**config.mk**
```make
export PLATFORM = ihp-sg13g2
export DESIGN_NAME = rs_iss_sched
export DESIGN_NICKNAME = d
export VERILOG_FILES = /design/src/rtl/rs_iss_sched.sv
export SDC_FILE = /design/constraint.sdc
export NUM_CORES = 1
export LEC_CHECK = 0
export BUFFER_PORTS_ARGS = -buffer_cell sg13g2_buf_2
export CORE_ASPECT_RATIO = 1.25
export CORE_MARGIN = 20
export CORE_UTILIZATION = 52
export DETAILED_ROUTE_END_ITERATION = 16
export PLACE_DENSITY_LB_ADDON = 0.05
export REMOVE_ABC_BUFFERS = 1
export SYNTH_ARGS = -nofsm -noshare
export SYNTH_HDL_FRONTEND = slang
export SYNTH_SLANG_ARGS = --single-unit
```
**constraint.sdc**
```tcl
create_clock -name clk -period 1.68 [get_ports clk]
set_input_delay 0.252 -clock clk [delete_from_list [all_inputs] [get_ports clk]]
set_output_delay 0.252 -clock clk [all_outputs]
set_load 0.005 [all_outputs]
```
**src/rtl/rs_iss_sched.sv**
```systemverilog
// rs_iss_sched: issue/dispatch scheduler for a reservation-station entry array.
// Each cycle it picks the lowest-index free entry to load with the dispatched
// instruction and, using a round-robin pointer, one ready occupied entry to
// issue to the functional unit. Both grants are blocked during branch recovery
// and while reset is asserted.
module rs_iss_sched #(
  parameter int NUM_ENT = 8,
  parameter int IDX_W   = $clog2(NUM_ENT),
  parameter int CNT_W   = 16
) (
  input  logic               clk,
  input  logic               rst,
  input  logic [NUM_ENT-1:0] ent_avail_i,
  input  logic [NUM_ENT-1:0] ent_rdy_i,
  input  logic               dispatch_vld_i,
  input  logic               fu_rdy_i,
  input  logic               br_recovery_i,
  output logic [NUM_ENT-1:0] ent_load_o,
  output logic               dispatch_ack_o,
  output logic [NUM_ENT-1:0] ent_iss_en_o,
  output logic               iss_vld_o,
  output logic [IDX_W-1:0]   iss_idx_o,
  output logic               rs_full_o,
  output logic [IDX_W:0]     free_cnt_o,
  output logic [CNT_W-1:0]   iss_cnt_o
);

  // Issue search start position and issued-instruction statistics.
  logic [IDX_W-1:0]   rr_ptr_r;
  logic [CNT_W-1:0]   iss_cnt_r;

  // Grant qualifiers: recovery and reset block both paths.
  logic               alloc_gate;
  logic               iss_gate;

  // Allocation search result.
  logic               alloc_hit;
  logic [NUM_ENT-1:0] alloc_sel;

  // Issue search result.
  logic [NUM_ENT-1:0] iss_cand;
  logic               iss_hit;
  logic [IDX_W-1:0]   iss_sel;
  logic [IDX_W-1:0]   iss_probe;

  assign alloc_gate = dispatch_vld_i & ~br_recovery_i & ~rst;
  assign iss_gate   = fu_rdy_i & ~br_recovery_i & ~rst;

  // Only occupied entries can issue, so loads and issues never collide.
  assign iss_cand   = ent_rdy_i & ~ent_avail_i;

  // Allocation: pick the lowest-index free entry (fixed priority).
  always_comb begin
    // NOTE: every signal driven here gets a default first, so no path leaves it unassigned and no latch is inferred.
    alloc_hit = 1'b0;
    alloc_sel = '0;
    for (int i = 0; i < NUM_ENT; i++) begin
      if (!alloc_hit && ent_avail_i[i]) begin
        alloc_hit    = 1'b1;
        alloc_sel[i] = 1'b1;
      end
    end
  end

  assign ent_load_o     = alloc_gate ? alloc_sel : '0;
  assign dispatch_ack_o = alloc_gate & alloc_hit;

  // Issue: circular search starting at rr_ptr_r; index arithmetic wraps
  // naturally because NUM_ENT is a power of two.
  always_comb begin
    iss_hit   = 1'b0;
    iss_sel   = '0;
    iss_probe = '0;
    for (int k = 0; k < NUM_ENT; k++) begin
      iss_probe = rr_ptr_r + IDX_W'(k);
      if (!iss_hit && iss_cand[iss_probe]) begin
        iss_hit = 1'b1;
        iss_sel = iss_probe;
      end
    end
  end

  assign iss_vld_o    = iss_gate & iss_hit;
  assign iss_idx_o    = iss_vld_o ? iss_sel : '0;
  assign ent_iss_en_o = iss_vld_o ? (NUM_ENT'(1) << iss_sel) : '0;

  // Occupancy status: pure functions of the free flags, valid during recovery.
  always_comb begin
    free_cnt_o = '0;
    for (int i = 0; i < NUM_ENT; i++) begin
      free_cnt_o = free_cnt_o + (IDX_W+1)'(ent_avail_i[i]);
    end
  end

  assign rs_full_o = ~|ent_avail_i;
  assign iss_cnt_o = iss_cnt_r;

  // Advance the round-robin pointer past the issued entry and count issues.
  always_ff @(posedge clk) begin
    // NOTE: state registers use non-blocking assignments so every register samples pre-edge values.
    if (rst) begin
      rr_ptr_r  <= '0;
      iss_cnt_r <= '0;
    end else if (iss_vld_o) begin
      rr_ptr_r  <= iss_idx_o + IDX_W'(1);
      iss_cnt_r <= iss_cnt_r + CNT_W'(1);
    end
  end

endmodule

```
* Yosys cells after proc, flatten, opt, wreduce, memory -nomap -nowiden *
Cells that the tools add are included.
Widths: inputs -> output; s select.

cells by class
  add/subtract/negate cells = 16
  order comparisons = 8
  shift-type cells = 1
  mux-type cells = 50
  bitwise gates (word level) = 10
  reductions and logical operators = 30

operator list
  operator               count
  $lt 3x4->1 const B     8
  $mux 1                 31
  $mux 3                 9
  $bmux 1 s3             8
  $add 16x1->16 const B  1
  $add 4x1->4            4
  $mux 8                 2
  $logic_not 1->1        15
  $logic_and 1x1->1      14
  $add 3x3->3 const B    4
  $and 8x8->8            1
  $not 8->8              1
  $reduce_or 8->1        1
  $shl 1x3->8 const A    1
  $add 3x1->3 const B    2
  $add 3x2->3 const B    2
  $and 1x1->1            6
  $add 3x1->4            1
  $add 2x1->3            1
  $add 1x1->2            1
  $not 1->1              2

storage, ports and cells
  bits in registers = 19
  input bits = 21
  word-level logic and storage cells = 117

* Depth between registers and ports, before layout *
Gate-level depths: netlist of the first run.

  depth in word-level cells = 29
  gate-level depth with buffers = 13
  mapped depth without buffers = 10

* Worst setup path before layout of the first run *
Ideal clock, no wire load.

  kind = input -> output
  from = in ent_avail_i[6]
  to = out ent_iss_en_o[0]
  arrival time = 1.511 ns
  data required time = 1.428 ns
  slack = -0.083 ns
  cell stages on the path = 10
  path buffers = 1
  cell sequence = buf_4 -> nand2b_2 -> mux4_1 -> mux2_2 -> and3_2 -> a22oi_1 -> nand2_2 -> or3_1 -> or2_1 -> a21oi_1

on the way
  cells in the longest elaborated chain, start to end = 28
  elaborated cells on any way between the ends = 51
  those cells by class = 1 x shift; 33 x mux; 3 x bitwise; 14 x reduce/logical

RTL lines
  item                                        line    source
  start, declared                             13      input logic [NUM_ENT-1:0] ent_avail_i,
  $not 8->8 *                                 50      assign iss_cand = ent_rdy_i & ~ent_avail_i;
  $and 8x8->8 *                               50
  $bmux 1 s3                                  76      if (!iss_hit && iss_cand[iss_probe]) begin
  $mux 1 (not written as such)                76
  $mux 1                                      76
  $logic_not 1->1                             76
  $logic_and 1x1->1                           76
  $mux 1                                      76
  [... 12 more ...]                           --
  $logic_not 1->1                             76
  $logic_and 1x1->1                           76
  $mux 1                                      76
  $logic_not 1->1                             76
  $logic_and 1x1->1                           76
  $mux 3 or $mux 1 (tied branches)            76
  $shl 1x3->8 or $and 1x1->1 (tied branches)  85, 83
  $mux 8 *                                    85      assign ent_iss_en_o = iss_vld_o ? (NUM_ENT'(1) << iss_sel) : '0;
  end, declared                               20      output logic [NUM_ENT-1:0] ent_iss_en_o,

Every way passes the cells marked *; elsewhere a longest branch is shown, timed or not. The select of a mux whose other input is x is not followed.

* Final worst setup path of the first run *
  from = reg rr_ptr_r[0]
  to = out ent_iss_en_o[3]

on the way
  cells in the longest elaborated chain, start to end = 26
  elaborated cells on any way between the ends = 56
  those cells by class = 7 x add/sub; 1 x shift; 33 x mux; 1 x bitwise; 14 x reduce/logical

RTL lines
  item                                                  line  source
  start, declared                                       29    logic [IDX_W-1:0] rr_ptr_r;
  start signal, assigned                                105   rr_ptr_r <= iss_idx_o + IDX_W'(1);
  branches (longest 25 deep; another with $add 3x1->3)  --
  $mux 8 *                                              85

Mark *: on every way between the ends. The select of a mux whose other input is x is not followed.

==> metrics.md, run 1 <==
| Metric | Value |
|---|---|
| Outcome | `finished, violations left` |
| Failing checks | `negative setup slack` |
| Drt via density | `5.62` |
| Site Rows | `27` |
| Grt Metal2 use | `24.7%` |
| Clk root buf | `buf_4` |
| Worst skew pair latency | `0.19 ns` |
| Synth warnings | `1` |
| Leading area contributor after synthesis | `dfrbpq_1` |
| Least-Margin Pin Slew | `0.275 ns` |
| Routing usage on Metal4 | `0.127%` |
| Hold Crit Class | `primary input to flip-flop` |
| Clock sink total | `19` |
| Share of cells above drive strength 1 | `32.6%` |
| WS Path Type | `flip-flop to output pin` |
| HPWL Detailed | `9.25 mm` |
| Synthesized area | `0.00476 mm^2` |
| Largest stage delay, worst path | `0.24 ns` |
| H-tree depth | `2` |
| Starting density of the core | `54.9%` |
| # port buffers | `62` |
| Synth Register Bits | `19` |
| Clk buf depth | `2` |
| GRT Overall Usage | `8.49%` |
| Layout filler cell count | `426` |
| Post-Syn Area per Cell | `14.5 um^2` |
| Crit path buf inv count | `9` |
| Pin count of the biggest net entering global routing | `9` |
| Total grt overflow | `0` |
| Full die area | `0.0185 mm^2` |
| Most frequent cell after synthesis | `nor2_1` |
| Type of origin of the critical path | `flip-flop` |
| Height of the die | `147 um` |
| Max-cap violation count | `0` |
| IO Count | `63` |
| Pre-antenna DRT Iters | `4` |
| Post-synth top area share | `19.6%` |
| Final hold viol count | `0` |
| Synth area leaders | `dfrbpq_1, mux4_1, nor2_1` |
| DRT Metal2 WL | `7.16 mm` |
| Busiest grt layer | `Metal2` |
| Most frequent CP cell | `buf_2` |
| Worst Path Max Fanout | `8` |
| CTS tree | `done` |
| Crit. End Element | `output pin` |
| Leak pwr | `178 nW` |
| Metal3 wire length | `4.11 mm` |
| Synth cell count leaders | `nor2_1, nand2_1, dfrbpq_1` |
| Metal3 usage | `10.9%` |
| DR WL Metal4 | `577 um` |
| # diodes | `0` |
| Cts bufs inserted | `5` |
| Final nets | `556` |
| Die Wd | `126 um` |
| Fin crit share | `129%` |
| Final wirelength | `11.9 mm` |
| FF+latch area | `934 um^2` |
| Drc violations | `0` |
| Placement Setup Slack | `-0.296 ns` |
| Vias in the first global route | `2,894` |
| Final setup fails | `29` |
| Core area | `0.00867 mm^2` |
| Worst setup margin | `-0.488 ns` |
| Max-slew violation count | `0` |
| GPL Wtd Cong | `0.540` |
| CP Cell Sequence | `buf_8 -> inv_8 -> buf_16 -> buf_2 -> buf_1 -> mux4_1 -> a221oi_1 -> buf_2 -> a22oi_1 -> buf_2 -> nand4_1 -> nand3_1 -> or4_1 -> inv_1 -> buf_2` |
| Initial antenna violation count | `0` |
| Peak supply drop | `0.00301 V` |
| Power Density | `379 mW/mm^2` |
| Register area share after synthesis | `19.6%` |
| RSZ-0062 raised after global routing | `true` |
| Tap cells | `0` |
| Area growth from synthesis to layout | `37.0%` |
| Pins over their fanout limit | `0` |
| DR vias | `3,000` |
| Fin util | `75.2%` |
| Worst path required time | `1.43 ns` |
| Final clock skew | `0.0104 ns` |
| CP Data Arrival Time | `1.92 ns` |
| Routed WL per cell | `22.2 um` |
| Cell family with most CP delay | `buffers and inverters` |
| Max Clk Rate | `461 MHz` |
| ANT nets after route | `0` |
| Tmin final | `2.17 ns` |
| Max-Slew Margin vs Limit | `89.0%` |
| Worst path slowest cell | `or4_1` |
| Total Power | `2.47 mW` |
| Area of the multi-input gates | `0.00335 mm^2` |
| First-pass GRT wire length | `18.1 mm` |
| Synth Instances | `329` |
| Main synth FF type | `dfrbpq_1` |
| DR iter-0 viols | `180` |
| Clk slew on worst S/H paths | `0.05 ns` |
| Synth unique cells | `43` |
==> report_power, final <==
group	total, mW	switching, mW	internal, mW
registers	0.659	0.0187	0.640
logic	1.59	0.749	0.842
clock network	0.223	0.111	0.111
total	2.47	0.879	1.59
==> registers in the layout, indices dropped and copies added (netlist names) <==
name       count
iss_cnt_o     16
rr_ptr_r       3
==> metrics by stage <==
step,instance area [um^2],TNS [ns],instances,hold WS (ns)
final,6520,-7.45,534,0.219
after global routing,6520,-11.55,534,0.223
after CTS,6270,-6.10,525,0.213
after detailed placement,5900,-5.79,499,0.323
after global placement,5900,-4.83,499,0.318
after floorplan,4400,-6.29,324,0.305
==> layout by cell type (no fill, tap or decap), types with 3 or more instances in the layout <==
cell type	count
inv_1	14
a22oi_1	8
and4_1	3
nor2_1	41
or3_1	4
dfrbpq_1	17
and2_1	12
nand4_1	7
mux4_1	13
buf_4	7
nand2_2	8
tiehi	19
mux2_1	8
nor2_2	11
nand2b_2	4
buf_2	91
xnor2_1	14
nand3_1	13
nor4_2	5
nor3_2	4
a21oi_1	14
a221oi_1	4
mux2_2	8
buf_1	98
buf_8	12
nor2b_2	8
nor4_1	5
nand2_1	14
xor2_1	11
and3_1	3
nand2b_1	6
nor3_1	6
a21o_1	5
o21ai_1	15
a21oi_2	6
==> worst paths after layout <==
| check | start | end | slack (ns) | depth (start not counted) |
|---|---|---|---|---|
| hold reg to reg | iss_cnt_o[15]$_SDFFE_PP0P_ | iss_cnt_o[15]$_SDFFE_PP0P_ | 0.34 | 2 |
| setup reg to reg | rr_ptr_r[0]$_SDFFE_PP0P_ | iss_cnt_o[7]$_SDFFE_PP0P_ | -0.25 | 15 |
| hold / removal | rst | iss_cnt_o[1]$_SDFFE_PP0P_ | 0.22 | 2 |
| setup / recovery | rr_ptr_r[0]$_SDFFE_PP0P_ | ent_iss_en_o[3] | -0.49 | 15 |
==> routing by layer <==
layer   part of all wire, %  vias up
Metal2                   60     1329
Metal1                    -     1574
Metal4                  4.9        0
Metal5                    0        -
Metal3                   35       97
==> cell type report <==
type | count | share of cell area [%]
clock buffer | 5 | 1.11
clock inverter | 1 | 0.0835
inverter | 18 | 1.92
multi-input combinational | 268 | 51.4
sequential | 19 | 14.3
tie | 19 | 2.11
timing repair buffer | 204 | 29.0
==> logic make-up (layout without fill, tap and decap cells) <==
family                    Yosys count  in the layout  share of synthesized area, %
AOI/OAI and AO/OA                  53             53                          11.5
DFF                                19             19                          19.6
xor gates and xnor gates           25             25                          7.63
other                               1             19                         0.153
and+or+nand+nor                   161            161                          31.4
buffers and inverters              41            228                          12.9
muxes                              29             29                          16.8
==> timing repair <==
item,in CTS,in global routing
gates resized for setup,23,43
hold endpoints to repair,0,0
setup endpoints to repair,29,32
setup buffers,20,16
pin swaps,35,34
hold buffers,0,0
No activity file was read; power rests on OpenSTA's default activity.
==> inputs of run 2 (changes only) <==
--- a/config.mk
+++ b/config.mk
@@ -15,3 +15,4 @@
 export SYNTH_ARGS = -nofsm -noshare
 export SYNTH_HDL_FRONTEND = slang
 export SYNTH_SLANG_ARGS = --single-unit
+export TNS_END_PERCENT = 50
==> run 2 against run 1 <==
Net effect:
- the flow still finishes with violations (negative setup slack)
- via count decreased by 1.8%
- critical path depth decreased by 2
- die area unchanged
- clock skew increased by 0.0027 ns
- first-iteration DRC count decreased by 3.3%
- critical path type unchanged
- largest power group unchanged
==> metrics.md, run 2 (synthesized netlist as in run 1, its figures left out) <==
| Metric | Value |
|---|---|
| Hold Slack | `0.214 ns` |
| Worst path required time | `1.43 ns` |
| FF-to-FF path depth | `14` |
| Pins over their fanout limit | `0` |
| Max-cap violation count | `0` |
| Setup TNS | `-7.85 ns` |
| Total Power | `2.44 mW` |
| Failing checks | `negative setup slack` |
| Layout filler cell count | `429` |
| Routed WL per cell | `21.8 um` |
| H-tree depth | `2` |
| Placed insts | `499` |
| Clock sink total | `19` |
| Final hold viol count | `0` |
| Commonest non-fill, non-tap cell in the layout | `buf_1` |
| Clk buf depth | `2` |
| Peak supply drop | `0.00323 V` |
| Outcome | `finished, violations left` |
| DR iter-0 viols | `174` |
| Fin crit share | `129%` |
| GRT Overall Usage | `8.42%` |
| Crit. End Element | `output pin` |
| Type of origin of the critical path | `flip-flop` |
| Final wirelength | `11.5 mm` |
| Worst skew pair latency | `0.19 ns` |
| RSZ-0062 raised after global routing | `true` |
| Worst setup margin | `-0.489 ns` |
| Final std cells w/o fill | `529` |
| Clk slew on worst S/H paths | `0.05 ns` |
| Site Rows | `27` |
| Share of cells above drive strength 1 | `29.3%` |
| Die Wd | `126 um` |
| Total grt overflow | `0` |
| Starting density of the core | `54.9%` |
| Power Density | `382 mW/mm^2` |
| Pin count of the biggest net entering global routing | `9` |
| Hold path cells | `2` |
| Cts bufs inserted | `5` |
| Least-Margin Pin Slew | `0.277 ns` |
| Placed cell areas | `0.00590 mm^2` |
| CP Data Arrival Time | `1.92 ns` |
| # diodes | `0` |
| Final nets | `551` |
| Max reg flops | `16` |
| Pre-antenna DRT Iters | `4` |
| Full die area | `0.0185 mm^2` |
| CTS tree | `done` |
| Area growth from synthesis to layout | `34.2%` |
| First-pass GRT wire length | `17.9 mm` |
| CP Cell Sequence | `buf_8 -> buf_8 -> mux2_2 -> a22oi_1 -> a221oi_1 -> buf_2 -> a22oi_1 -> buf_2 -> nand2_2 -> or3_1 -> or2_1 -> a21oi_1 -> buf_2` |
| Final setup fails | `29` |
| GPL Wtd Cong | `0.540` |
| DR vias | `2,945` |
| Hold Crit Class | `primary input to flip-flop` |
| Largest stage delay, worst path | `0.20 ns` |
| Tap cells | `0` |
| Finished Cell Area | `0.00639 mm^2` |
| Final clock skew | `0.0130 ns` |
| Max-Slew Margin vs Limit | `89.0%` |
| Worst path slowest cell | `dfrbpq_2` |
| Most frequent cells in the layout | `buf_1, buf_2, nor2_1` |
| Most frequent CP cell | `buf_2` |
| Drt via density | `5.57` |
| Drc violations | `0` |
| HPWL Detailed | `9.25 mm` |
| ANT nets after route | `0` |
| Max Clk Rate | `461 MHz` |
| Max-slew violation count | `0` |
| # port buffers | `62` |
| Leak pwr | `183 nW` |
| Worst Path Max Fanout | `8` |
| WS Path Type | `flip-flop to output pin` |
| Height of the die | `147 um` |
| IO Count | `63` |
| Core area | `0.00867 mm^2` |
| Vias in the first global route | `2,873` |
| Initial antenna violation count | `0` |
| Clk root buf | `buf_4` |
| Tmin final | `2.17 ns` |
-- run 2: changes by cell type in the layout (fill, tap and decap cells not counted), moves of 2 or more --
cell     previous run  this run
nor2_1             41        44
buf_8              12         9
nand2_2             8         6
buf_2              91        82
nand2_1            14        16
buf_1              98       106
nor2_2             11         8
-- run 2: per-layer routing --
metal	GRT usage (%)	wire length, um
Metal4	0.127	396
Metal2	24.5	7080
Metal3	10.8	4050
Metal5	0	0
-- run 2: report_power, final --
part           total [mW]  switching, mW  internal [mW]
clock               0.225          0.114          0.111
sequential          0.659         0.0185          0.641
combinational        1.55          0.738          0.816
total                2.44          0.870           1.57
-- run 2: what timing repair did --
| item | in CTS | in global routing |
|---|---|---|
| hold buffers | 0 | 0 |
| gates resized for setup | 22 | 20 |
| setup buffers | 17 | 12 |
| pin swaps | 33 | 17 |
| setup endpoints to repair | 29 | 32 |
-- run 2: path summary, 6_finish.rpt --
check                           slack (ns)                         end                  startpoint
worst max register to register       -0.27   iss_cnt_o[7]$_SDFFE_PP0P_    rr_ptr_r[0]$_SDFFE_PP0P_
worst min-delay path                  0.21   iss_cnt_o[1]$_SDFFE_PP0P_                         rst
worst max-delay path                 -0.49             ent_iss_en_o[4]    rr_ptr_r[0]$_SDFFE_PP0P_
worst min register to register        0.34  iss_cnt_o[14]$_SDFFE_PP0P_  iss_cnt_o[14]$_SDFFE_PP0P_
-- run 2: critical path: cells and delay by family (launching register included) --
| family | cells | cell delay, ns |
|---|---|---|
| buf+inv | 5 | 0.53 |
| compound gates | 4 | 0.42 |
| simple gates | 3 | 0.40 |
| flops | 1 | 0.20 |
| mux | 1 | 0.18 |
-- run 2: stage by stage --
step	util, %	setup slack (ns)
finish	73.7	-0.489
global route	73.7	-0.616
CTS	72.0	-0.400
detailed placement	68.1	-0.296
global placement	68.1	-0.239
floorplan	-	-0.367
-- run 2: final cells by class --
class / count / area (um^2) / area share, %
tie: 19 / 138 / 2.16
timing repair buffer: 199 / 1790 / 28.0
multi-input combinational: 268 / 3330 / 52.1
inverter: 18 / 123 / 1.93
sequential: 19 / 936 / 14.7
clock inverter: 1 / 5.44 / 0.0852
clock buffer: 5 / 72.6 / 1.14
